## src/rtl/billiard_pkg.sv

```systemverilog
// billiard_pkg: shared layer config types, config FSM states and default colours
package billiard_pkg;
  localparam int MAX_LAYERS = 8;
  typedef logic [$clog2(MAX_LAYERS)-1:0] layer_idx_t;
  typedef logic [$clog2(MAX_LAYERS)-1:0] rank_t;
  typedef struct packed {
    rank_t rank;
    logic  enable;
  } layer_cfg_t;
  typedef enum logic [1:0] {CFG_IDLE, CFG_PENDING, CFG_COMMIT} cfg_state_t;
  localparam logic [7:0] TRANSPARENT_DEF = 8'hFF;
  localparam logic [7:0] BG_COLOR_DEF = 8'h00;
endpackage

```

## src/rtl/layer_priority_encoder.sv

```systemverilog
// layer_priority_encoder: candidate mask, overlap flag and lowest-rank winner search
module layer_priority_encoder
  import billiard_pkg::*;
#(
  parameter int NUM_LAYERS = 4,
  parameter int RGB_W = 8,
  parameter logic [RGB_W-1:0] TRANSPARENT = TRANSPARENT_DEF,
  localparam int LW = $clog2(NUM_LAYERS)
) (
  input  logic [NUM_LAYERS-1:0]       req,
  input  logic [NUM_LAYERS*RGB_W-1:0] rgb,
  input  layer_cfg_t                  cfg [NUM_LAYERS],
  output logic [NUM_LAYERS-1:0]       cand,
  output logic                        multi,
  output logic                        win_valid,
  output logic [LW-1:0]               win_idx,
  output logic [RGB_W-1:0]            win_rgb
);
  rank_t best;
  assign multi = (cand & (cand - 1'b1)) != '0;
  always_comb begin
    cand = '0;
    win_valid = 1'b0;
    win_idx = '0;
    win_rgb = '0;
    best = '0;
    for (int i = 0; i < NUM_LAYERS; i++) begin
      cand[i] = req[i] && cfg[i].enable && rgb[i*RGB_W +: RGB_W] != TRANSPARENT;
      if (cand[i] && (!win_valid || cfg[i].rank < best)) begin
        win_valid = 1'b1;
        best = cfg[i].rank;
        win_idx = LW'(i);
        win_rgb = rgb[i*RGB_W +: RGB_W];
      end
    end
  end
endmodule

```

## src/rtl/layer_priority_arbiter.sv

```systemverilog
// layer_priority_arbiter: frame-synchronous priority mux of drawing layers onto one RGB output
module layer_priority_arbiter
  import billiard_pkg::*;
#(
  parameter int NUM_LAYERS = 4,
  parameter int RGB_W = 8,
  parameter logic [RGB_W-1:0] TRANSPARENT = TRANSPARENT_DEF,
  parameter logic [RGB_W-1:0] BG_COLOR = BG_COLOR_DEF,
  localparam int LW = $clog2(NUM_LAYERS)
) (
  input  logic                        clk,
  input  logic                        resetN,
  input  logic                        startOfFrame,
  input  logic [NUM_LAYERS-1:0]       drawingRequest,
  input  logic [NUM_LAYERS*RGB_W-1:0] RGBIn,
  input  logic                        cfgValid,
  output logic                        cfgReady,
  input  logic [LW-1:0]               cfgLayer,
  input  logic [LW-1:0]               cfgRank,
  input  logic                        cfgEnable,
  output logic                        cfgPending,
  output logic [RGB_W-1:0]            RGBOut,
  output logic                        winValid,
  output logic [LW-1:0]               winLayer,
  output logic [NUM_LAYERS-1:0]       overlapMask
);
  cfg_state_t state, nxt;
  layer_cfg_t shadow [NUM_LAYERS];
  layer_cfg_t active [NUM_LAYERS];
  layer_cfg_t eff [NUM_LAYERS];
  logic [NUM_LAYERS-1:0] cand, acc, contrib;
  logic multi, win_valid, accept;
  logic [LW-1:0] win_idx;
  logic [RGB_W-1:0] win_rgb;
  assign accept = cfgValid && cfgReady;
  assign contrib = multi ? cand : '0;
  always_ff @(posedge clk)
    state <= !resetN ? CFG_IDLE : nxt;
  always_comb
    nxt = state == CFG_IDLE ? (accept ? CFG_PENDING : CFG_IDLE) :
          state == CFG_PENDING ? (startOfFrame ? CFG_COMMIT : CFG_PENDING) : CFG_IDLE;
  always_comb begin
    cfgReady = state != CFG_COMMIT;
    cfgPending = state != CFG_IDLE;
  end
  // the commit cycle is the frame's second pixel, which must already see the new table
  always_comb
    for (int i = 0; i < NUM_LAYERS; i++) eff[i] = state == CFG_COMMIT ? shadow[i] : active[i];
  layer_priority_encoder #(
    .NUM_LAYERS(NUM_LAYERS),
    .RGB_W(RGB_W),
    .TRANSPARENT(TRANSPARENT)
  ) u_enc (
    .req(drawingRequest),
    .rgb(RGBIn),
    .cfg(eff),
    .cand(cand),
    .multi(multi),
    .win_valid(win_valid),
    .win_idx(win_idx),
    .win_rgb(win_rgb)
  );
  always_ff @(posedge clk) begin
    if (!resetN) begin
      for (int i = 0; i < NUM_LAYERS; i++) begin
        shadow[i] <= '{rank: rank_t'(i), enable: 1'b1};
        active[i] <= '{rank: rank_t'(i), enable: 1'b1};
      end
      acc <= '0;
      overlapMask <= '0;
      RGBOut <= BG_COLOR;
      winValid <= 1'b0;
      winLayer <= '0;
    end else begin
      if (accept) shadow[cfgLayer] <= '{rank: rank_t'(cfgRank), enable: cfgEnable};
      if (state == CFG_COMMIT)
        for (int i = 0; i < NUM_LAYERS; i++) active[i] <= shadow[i];
      acc <= startOfFrame ? contrib : acc | contrib;
      if (startOfFrame) overlapMask <= acc;
      RGBOut <= win_valid ? win_rgb : BG_COLOR;
      winValid <= win_valid;
      winLayer <= win_idx;
    end
  end
endmodule

```

## config.mk

```make
export PLATFORM = ihp-sg13g2
export DESIGN_NAME = layer_priority_arbiter
export DESIGN_NICKNAME = d
export VERILOG_FILES = /design/src/rtl/billiard_pkg.sv /design/src/rtl/layer_priority_encoder.sv /design/src/rtl/layer_priority_arbiter.sv
export SDC_FILE = /design/constraint.sdc
export NUM_CORES = 1
export LEC_CHECK = 0
export BUFFER_PORTS_ARGS = -buffer_cell sg13g2_buf_4
export CAP_MARGIN = 20
export CORE_ASPECT_RATIO = 0.6
export CORE_UTILIZATION = 30
export DETAILED_ROUTE_END_ITERATION = 7
export PLACE_DENSITY_LB_ADDON = 0.1
export SYNTH_ARGS = -nofsm -noshare
export SYNTH_HDL_FRONTEND = slang
export SYNTH_HIERARCHICAL = 1
export SYNTH_SLANG_ARGS = --single-unit
```

## constraint.sdc

```tcl
create_clock -name clk -period 4.3 [get_ports clk]
set_input_delay 0.86 -clock clk [delete_from_list [all_inputs] [get_ports clk]]
set_output_delay 0.86 -clock clk [all_outputs]
set_load 0.005 [all_outputs]
```

==> flow_metrics.py, run 1 <==
metrics = {
    "critical_path": {
        "path_max_fanout": 8,
        "cp-end-kind": "register",
        "startpoint_type": "register",
        "worstPathRequired_ns": 4.37,
        "crit_type": "register to register",
        "reg2reg_depth": 16,
        "critical_path_arrival_ns": 3.35,
    },
    "placed_design": {
        "gp_congestion": 0.548,
        "dp_slack_ns": 0.984,
        "port_buffers": 61,
        "hpwl_mm": 8.39,
    },
    "drt": {
        "drc_errors": 0,
        "drt_wl_total_mm": 10.2,
        "first_pass_iters": 4,
        "ant_nets": 0,
        "vias_per_cell": 5.16,
        "via_count": 2095,
        "wl_per_cell_microns": 25.1,
        "drt_iter0_drc": 39,
    },
    "clock_tree": {
        "cts.htree.levels": 3,
        "clk_pin_slew_ns": 0.03,
        "cts_setup_buffers": 0,
        "cts_tree": "built",
        "cts_resized": 0,
        "cts_buffers": 9,
        "cts_root_buf": "buf_8",
        "clock_latency_ns": 0.18,
        "cts_buffer_depth": 2,
        "cts_sinks": 45,
        "hold_buffers": 0,
    },
    "logic_synthesis": {
        "ys_top_cells_by_area": "dfrbpq_1 47%, mux2_1 13%, nand2_1 4.6%, and2_1 4.2%, o21ai_1 3.6%",
        "syn_avg_cell_area_sq_um": 17.1,
        "yosysTopAreaCellShare": 0.465,
        "yosys_warnings": 4,
        "postSynthCellCount": 277,
        "synth_seq_cells": 45,
        "yosysSeqAreaShare": 0.465,
        "ys.flop_type": "dfrbpq_1",
        "synth_area_sq_um": 4740,
        "synth.distinct_cells": 35,
        "yosysTopAreaCell": "dfrbpq_1",
    },
    "die": {
        "die_w_microns": 197,
        "core_area_sq_um": 15300,
        "fp.dieH_microns": 132,
        "design.die.area_sq_um": 26100,
        "initial_core_util": 0.310,
        "io_pins": 62,
        "tapcell.inserted": 0,
        "row_count": 25,
    },
    "hold_path": {
        "whs_path_depth": 2,
        "hold_class": "register to register",
    },
    "timing": {
        "fin_ws_ns": 1.02,
        "drv_fanout": 0,
        "hold_violations": 0,
        "clock_skew_ns": 0.00418,
        "slew_headroom": 0.852,
        "grt_setup_unrepaired": "no",
        "period_share": 0.762,
        "finalSetupTns_ns": 0,
        "slew_viol_final": 0,
        "period_needed_ns": 3.28,
        "worst_pin_slew_ns": 0.370,
        "fmax_ghz": 0.305,
        "finalSetupViolCount": 0,
    },
    "power": {
        "peakVddDrop_uv": 4590,
        "p_per_area_nw_per_um2": 155,
        "p_leak_nw": 597,
    },
    "status": {
        "status": "finished clean",
    },
    "global_routing": {
        "grt_first_pass_wirelength_mm": 15.8,
        "grt_antenna_before_repair": 0,
        "grt_usage": 0.0554,
        "grt_start_max_net_pins": 9,
        "overflow": 0,
        "grt_pass1_vias": 2347,
    },
    "cells_and_area": {
        "n_fill_cell": 998,
        "syn_to_final_growth_pct": 30.5,
        "drive_above_1_share": 0.217,
        "num_antenna_cells": 0,
        "nNetsFinal": 450,
    },
    "run": {
        "max_cap_violations": 0,
    },
}
## critical path, stage by stage (launching register included)
cell and delay (ns):
dfrbpq_1 0.19, nor2b_2 0.19, inv_4 0.09, buf_1 0.20, mux2_2 0.22, nor2b_2 0.13, a22oi_1 0.07, a221oi_1 0.34
or2_2 0.20, buf_1 0.16, a21o_1 0.15, a221oi_1 0.09, nand3b_1 0.32, a22oi_1 0.34, buf_1 0.22, mux2_1 0.19
and2_1 0.07
## through the flow
step                      area [sq um]  std cells  power [mW]   util  hold slack (ns)
after CTS                         6190        406       0.970  0.405            0.302
after global placement            5960        394       0.690  0.390            0.292
after floorplan                   5130        331       0.639      -            0.273
after global routing              6190        406        1.00  0.405            0.312
final                             6190        406       0.957  0.405            0.296
after detailed placement          5960        394       0.691  0.390            0.293
## registers in the layout, indices dropped and copies added (netlist names)
signal	count
state	2
acc	4
RGBOut	8
overlapMask	4
shadow	12
active	12
winValid	1
winLayer	2
## path summary, 6_finish.rpt
check | slack, ns | to | startpoint
setup / recovery | 1.02 | RGBOut[2] | state[1]
hold / removal | 0.30 | overlapMask[3] | acc[3]
setup reg to reg | 1.02 | RGBOut[2] | state[1]
hold reg to reg | 0.30 | overlapMask[3] | acc[3]
## final cells by class
type	instances	area, sq um	share of cell area
multi-input combinational	200	2260	0.365
sequential	45	2200	0.356
timing repair buffer	75	987	0.159
tie	56	406	0.0657
clock buffer	9	212	0.0343
inverter	18	105	0.0170
clock inverter	3	16.3	0.00264
## placed cells by master (no fill, tap or decap)
cell and instances:
dfrbpq_1 45, inv_2 1, nor2b_2 2, mux2_1 33, and3_1 1, nand3b_1 1
nor3_1 4, mux2_2 7, or2_2 2, inv_4 1, or4_2 1, nand4_1 5
nand2b_2 1, nand2_2 1, o21ai_1 19, and4_1 4, a21o_1 7, buf_1 14
a21oi_1 11, tielo 11, nand2_1 30, and2_1 22, tiehi 45, a221oi_1 2
a22oi_1 9, buf_4 61, inv_1 19, buf_8 9, or2_1 8, nor4_1 2
nor2_1 13, nor4_2 2, nand2b_1 13
## layer usage
metal	routed length, microns	vias up	track usage
Metal2	4300	899	0.107
Metal4	54	0	0
Metal1	-	1186	-
Metal5	0	-	0
Metal3	5820	10	0.113
## cell families after synthesis
group | Yosys count | synth area share
flops | 45 | 0.465
mux | 40 | 0.156
other cells | 2 | 0.00306
compound gates | 48 | 0.103
buf+inv | 30 | 0.0559
simple gates | 112 | 0.217
## where the power goes
group	internal [mW]	switching, mW
Clock	0.156	0.115
Combinational	0.0618	0.0511
Sequential	0.568	0.00468
Total	0.786	0.171
## Yosys cell counts, types with 2 or more instances
cell type and instances:
dfrbpq_1 45, buf_2 2, o21ai_1 19, or2_2 2
a21oi_1 11, or2_1 8, a21o_1 7, and4_1 4
nor3_1 4, a221oi_1 2, nand4_1 5, inv_1 16
buf_4 2, mux2_1 33, nand2_1 30, buf_1 6
nor4_2 2, mux2_2 7, nor2_1 13, nor2b_2 2
nand2b_1 13, a22oi_1 9, nor4_1 2, and2_1 22
Note: power is estimated with default switching activity, not from simulation.
==> inputs of run 2 (changes only) <==
Clock period 4.3 ns to 2.8 ns, I/O delays scaled along.
==> flow_metrics.py, run 2 (same netlist as run 1, synthesis figures left out) <==
metrics = {
    "timing": {
        "grt_setup_unrepaired": "no",
        "fmax_ghz": 0.388,
        "worst_pin_slew_ns": 0.323,
        "clock_skew_ns": 0.00388,
        "finalSetupViolCount": 0,
        "finalSetupTns_ns": 0,
        "period_needed_ns": 2.57,
        "hold_violations": 0,
        "finalHoldWorstSlack_ns": 0.297,
        "slew_viol_final": 0,
        "period_share": 0.920,
        "drv_fanout": 0,
        "slew_headroom": 0.871,
    },
    "hold_path": {
        "hold_start": "overlapMask[3]",
        "hold_class": "register to register",
        "hold_path_end": "overlapMask[3]",
        "whs_path_depth": 2,
    },
    "drt": {
        "via_count": 2184,
        "vias_per_cell": 5.33,
        "ant_nets": 0,
        "first_pass_iters": 4,
        "wl_metal2_mm": 4.12,
        "wl_per_cell_microns": 24.4,
        "highest_layer": "Metal4",
        "wl_metal3_mm": 5.78,
        "drc_errors": 0,
        "drt_iter0_drc": 80,
        "drt_wl_total_mm": 10.0,
        "dr_wl_metal4_microns": 94,
    },
    "die": {
        "tapcell.inserted": 0,
        "row_count": 25,
        "io_pins": 62,
        "initial_core_util": 0.310,
        "fp.dieH_microns": 132,
        "design.die.area_sq_um": 26100,
        "die_w_microns": 197,
        "core_area_sq_um": 15300,
    },
    "clock_tree": {
        "cts_buffer_depth": 2,
        "cts_setup_buffers": 0,
        "clk_pin_slew_ns": 0.03,
        "clock_latency_ns": 0.18,
        "cts_sinks": 45,
        "cts_resized": 0,
        "hold_buffers": 0,
        "cts.htree.levels": 3,
        "cts_buffers": 9,
        "cts_root_buf": "buf_8",
        "cts_tree": "built",
    },
    "global_routing": {
        "overflow": 0,
        "grt_pass1_vias": 2436,
        "grt_usage": 0.0539,
        "grt_first_pass_wirelength_mm": 15.6,
        "grt_start_max_net_pins": 9,
        "grt_antenna_before_repair": 0,
    },
    "cells_and_area": {
        "final_common_cell": "buf_4",
        "syn_to_final_growth_pct": 31.3,
        "drive_above_1_share": 0.220,
        "final_cell_mix": "62 x buf_4, 45 x dfrbpq_1, 45 x tiehi",
        "nNetsFinal": 454,
        "num_antenna_cells": 0,
        "top_regs": "active: 12 flops, shadow: 12 flops, RGBOut: 8 flops",
    },
    "power": {
        "p_per_area_nw_per_um2": 234,
        "power.internal_mw": 1.21,
        "peakVddDrop_uv": 2400,
        "p_leak_nw": 598,
        "p_sw_mw": 0.252,
        "pwr-share-comb": 0.119,
        "p_clk_frac": 0.279,
        "seqPwrFrac": 0.602,
        "switching_share": 0.172,
    },
    "critical_path": {
        "critical_path_arrival_ns": 2.64,
        "crit_slowest_cell": "buf_1",
        "reg2reg_to": "RGBOut[2]",
        "worstReg2RegStart": "state[1]",
        "max_stage_delay_ns": 0.23,
        "reg2reg_depth": 16,
        "reg2reg_slack_ns": 0.23,
        "path_cells": "nor2b_2 -> inv_4 -> buf_4 -> mux2_2 -> nor2b_2 -> a22oi_1 -> a221oi_1 -> buf_1 -> nor3_1 -> a21o_1 -> a221oi_1 -> nand3b_1 -> buf_1 -> mux2_1 -> mux2_1 -> and2_1",
        "worstPathRequired_ns": 2.86,
        "cp-end-kind": "register",
        "path_max_fanout": 8,
        "crit_path_start": "state[1]",
        "crit_type": "register to register",
        "startpoint_type": "register",
    },
    "placed_design": {
        "port_buffers": 61,
        "hpwl_mm": 8.36,
        "gp_congestion": 0.554,
    },
    "status": {
        "status": "finished clean",
    },
    "run": {
        "max_cap_violations": 0,
    },
}
-- run 2: cell count changes in the layout (fill, tap and decap cells not counted), sizes merged --
cell,before,now
buf,84,88
-- run 2: metrics by stage --
step	instance area, sq um	total power, mW	utilization	cells	setup WS [ns]
after floorplan	5130	0.982	-	331	0.617
after detailed placement	6000	1.06	0.392	398	0.239
final	6230	1.46	0.407	410	0.225
after global placement	6000	1.06	0.392	398	0.334
after CTS	6230	1.48	0.407	410	0.224
after global routing	6230	1.52	0.407	410	0.0290
-- run 2: routing by layer --
layer	GRT usage	vias to the layer above
Metal5	0	-
Metal4	0	0
Metal3	0.111	20
Metal2	0.102	968
Metal1	-	1196
-- run 2: worst max path at each step --
stage	cells past startpoint	end
after floorplan	16	RGBOut[0]
after global placement	16	RGBOut[3]
after detailed placement	16	RGBOut[2]
after CTS	16	RGBOut[2]
after global routing	16	RGBOut[0]
final	16	RGBOut[2]
-- run 2: cell type report --
type | count | area, sq um
clock inverter | 3 | 16.3
inverter | 18 | 105
timing repair buffer | 79 | 1030
tie | 56 | 406
clock buffer | 9 | 212
fill | 975 | 9060
multi-input combinational | 200 | 2260
sequential | 45 | 2200
-- run 2: power by group through the flow --
stage / sequential (mW) / combinational, mW / clock, mW
5_1_grt: 0.881 / 0.192 / 0.450
2_1_floorplan: 0.885 / 0.0964 / 0
3_5_place_dp: 0.887 / 0.174 / 0
3_3_place_gp: 0.887 / 0.174 / 0
6_report: 0.880 / 0.174 / 0.407
4_1_cts: 0.880 / 0.175 / 0.425
-- run 2: worst max-delay path: cells and delay by family, from the launching register on --
kind,cells,cell delay (ns)
AO/OA/AOI/OAI,4,0.57
multiplexers,3,0.50
AND/OR/NAND/NOR,5,0.62
buffers and inverters,4,0.61
flip-flops,1,0.19
==> inputs of run 3 (changes only) <==
Settings changed: ABC_AREA from default to 1.
==> flow_metrics.py, run 3 <==
metrics = {
    "logic_synthesis": {
        "yosys_warnings": 4,
        "synth_seq_cells": 45,
        "synthTopCellsByCount": "107 x nand2_1, 52 x nand3_1, 45 x dfrbpq_1",
        "ys_top_cells_by_area": "dfrbpq_1 45%, nand2_1 16%, nand3_1 9.6%, o21ai_1 5.0%, inv_1 4.9%",
        "yosys.cell_count.top_type": "nand2_1",
        "synth_area_sq_um": 4910,
        "yosysTopAreaCell": "dfrbpq_1",
        "synthMuxAreaShare": 0.0148,
        "synth.distinct_cells": 24,
        "synth_xor_xnor_area_share": 0,
        "synthSimpleGateAreaFrac": 0.391,
        "syn_avg_cell_area_sq_um": 13.3,
        "yosysTopAreaCellShare": 0.449,
        "yosysSeqAreaShare": 0.449,
        "synth_comb_area_leader": "simple AND/OR/NAND/NOR gates",
        "ys.flop_type": "dfrbpq_1",
        "synth-compound-area-share": 0.0628,
        "postSynthCellCount": 370,
    },
    "timing": {
        "period_share": 0.879,
        "finalSetupViolCount": 0,
        "finalSetupTns_ns": 0,
        "slew_viol_final": 0,
        "fin_ws_ns": 0.339,
        "drv_fanout": 0,
        "clock_skew_ns": 0.00286,
        "period_needed_ns": 2.46,
        "slew_headroom": 0.891,
        "worst_pin_slew_ns": 0.273,
        "grt_setup_unrepaired": "no",
        "fmax_ghz": 0.406,
        "hold_violations": 0,
    },
    "critical_path": {
        "worstPathRequired_ns": 2.85,
        "critical_path_arrival_ns": 2.51,
        "worstReg2RegStart": "state[0]",
        "startpoint_type": "register",
        "crit_path_start": "state[0]",
        "cp-end-kind": "register",
        "reg2reg_depth": 29,
        "crit_slowest_cell": "dfrbpq_1",
        "crit_type": "register to register",
        "path_max_fanout": 8,
        "reg2reg_slack_ns": 0.34,
        "max_stage_delay_ns": 0.19,
    },
    "die": {
        "row_count": 25,
        "io_pins": 62,
        "core_area_sq_um": 15600,
        "tapcell.inserted": 0,
        "fp.dieH_microns": 134,
        "initial_core_util": 0.316,
        "die_w_microns": 200,
        "design.die.area_sq_um": 26800,
    },
    "power": {
        "total_power_mw": 1.54,
        "seqPwrFrac": 0.589,
        "p_sw_mw": 0.299,
        "switching_share": 0.194,
        "p_leak_nw": 597,
        "p_per_area_nw_per_um2": 239,
        "p_clk_frac": 0.267,
        "pwr-share-comb": 0.144,
        "peakVddDrop_uv": 3440,
        "power.internal_mw": 1.24,
    },
    "placed_design": {
        "port_buffers": 61,
        "dp_slack_ns": 0.280,
        "hpwl_mm": 8.81,
        "gp_congestion": 0.454,
    },
    "run": {
        "max_cap_violations": 0,
    },
    "global_routing": {
        "grt_start_max_net_pins": 9,
        "grt_usage": 0.0543,
        "overflow": 0,
        "grt_antenna_before_repair": 0,
        "grt_first_pass_wirelength_mm": 16.4,
        "grt_pass1_vias": 2785,
    },
    "cells_and_area": {
        "final_cell_mix": "107 x nand2_1, 61 x buf_4, 52 x nand3_1",
        "top_regs": "active: 12 flops, shadow: 12 flops, RGBOut: 8 flops",
        "nNetsFinal": 549,
        "syn_to_final_growth_pct": 30.9,
        "num_antenna_cells": 0,
        "final_common_cell": "nand2_1",
        "drive_above_1_share": 0.196,
    },
    "clock_tree": {
        "cts_tree": "built",
        "clock_latency_ns": 0.18,
        "cts_sinks": 45,
        "cts_root_buf": "buf_8",
        "cts_buffers": 9,
        "clk_pin_slew_ns": 0.03,
        "cts.htree.levels": 3,
        "cts_buffer_depth": 2,
    },
    "hold_path": {
        "hold_start": "shadow[2][1]",
        "hold_class": "register to register",
        "whs_path_depth": 2,
    },
    "drt": {
        "drt_wl_total_mm": 10.4,
        "drt_iter0_drc": 77,
        "via_count": 2529,
        "drc_errors": 0,
        "first_pass_iters": 4,
        "ant_nets": 0,
        "vias_per_cell": 5.01,
        "wl_per_cell_microns": 20.7,
    },
    "status": {
        "status": "finished clean",
    },
}
run 3: critical path: cells and delay by family, from the launching register on:
family / cells / cell delay, ns
flops: 1 / 0.19
mux: 1 / 0.19
simple gates: 24 / 1.62
buf+inv: 3 / 0.23
compound gates: 1 / 0.08
run 3: stage by stage:
step | utilization | area, sq um | std cells | hold slack [ns]
global route | 0.413 | 6420 | 505 | 0.306
CTS | 0.411 | 6400 | 502 | 0.298
detailed placement | 0.397 | 6170 | 490 | 0.289
floorplan | - | 5290 | 422 | 0.270
global placement | 0.397 | 6170 | 490 | 0.284
finish | 0.413 | 6420 | 505 | 0.296
run 3: metal layers:
layer	up-vias	track usage	wire length, microns	part of all wire
Metal1	1428	-	-	-
Metal4	0	0	100	0.0096
Metal5	-	0	0	0
Metal3	23	0.100	5120	0.49
Metal2	1078	0.118	5220	0.50
run 3: area by class of cell:
cell class | count | area [sq um]
Clock buffer | 9 | 212
Timing Repair Buffer | 82 | 1040
Sequential cell | 45 | 2200
Clock inverter | 3 | 16.3
Fill cell | 1018 | 9130
Tie cell | 54 | 392
Multi-Input combinational cell | 266 | 2300
Inverter | 46 | 258
run 3: what timing repair did:
item	CTS	global route
resized for setup	0	2
hold buffers	0	0
setup endpoints to repair	0	8
setup buffers	0	3
run 3: path summary, 6_finish.rpt:
| kind | endpoint |
|---|---|
| hold / removal | shadow[2][1] |
| setup reg to reg | RGBOut[7] |
| setup / recovery | RGBOut[7] |
| hold reg to reg | shadow[2][1] |
run 3: power by group through the flow:
stage / Sequential (mW) / Combinational (mW) / Clock (mW)
2_1_floorplan: 0.912 / 0.129 / 0
3_3_place_gp: 0.914 / 0.219 / 0
6_report: 0.907 / 0.221 / 0.410
3_5_place_dp: 0.915 / 0.220 / 0
5_1_grt: 0.909 / 0.251 / 0.450
4_1_cts: 0.907 / 0.221 / 0.424
run 3: cells by family (layout without fill, tap and decap cells):
logic type	count (synthesis)	in the layout
compound gates	34	34
flops	45	45
simple gates	228	228
mux	4	4
buf+inv	57	140
other cells	2	54
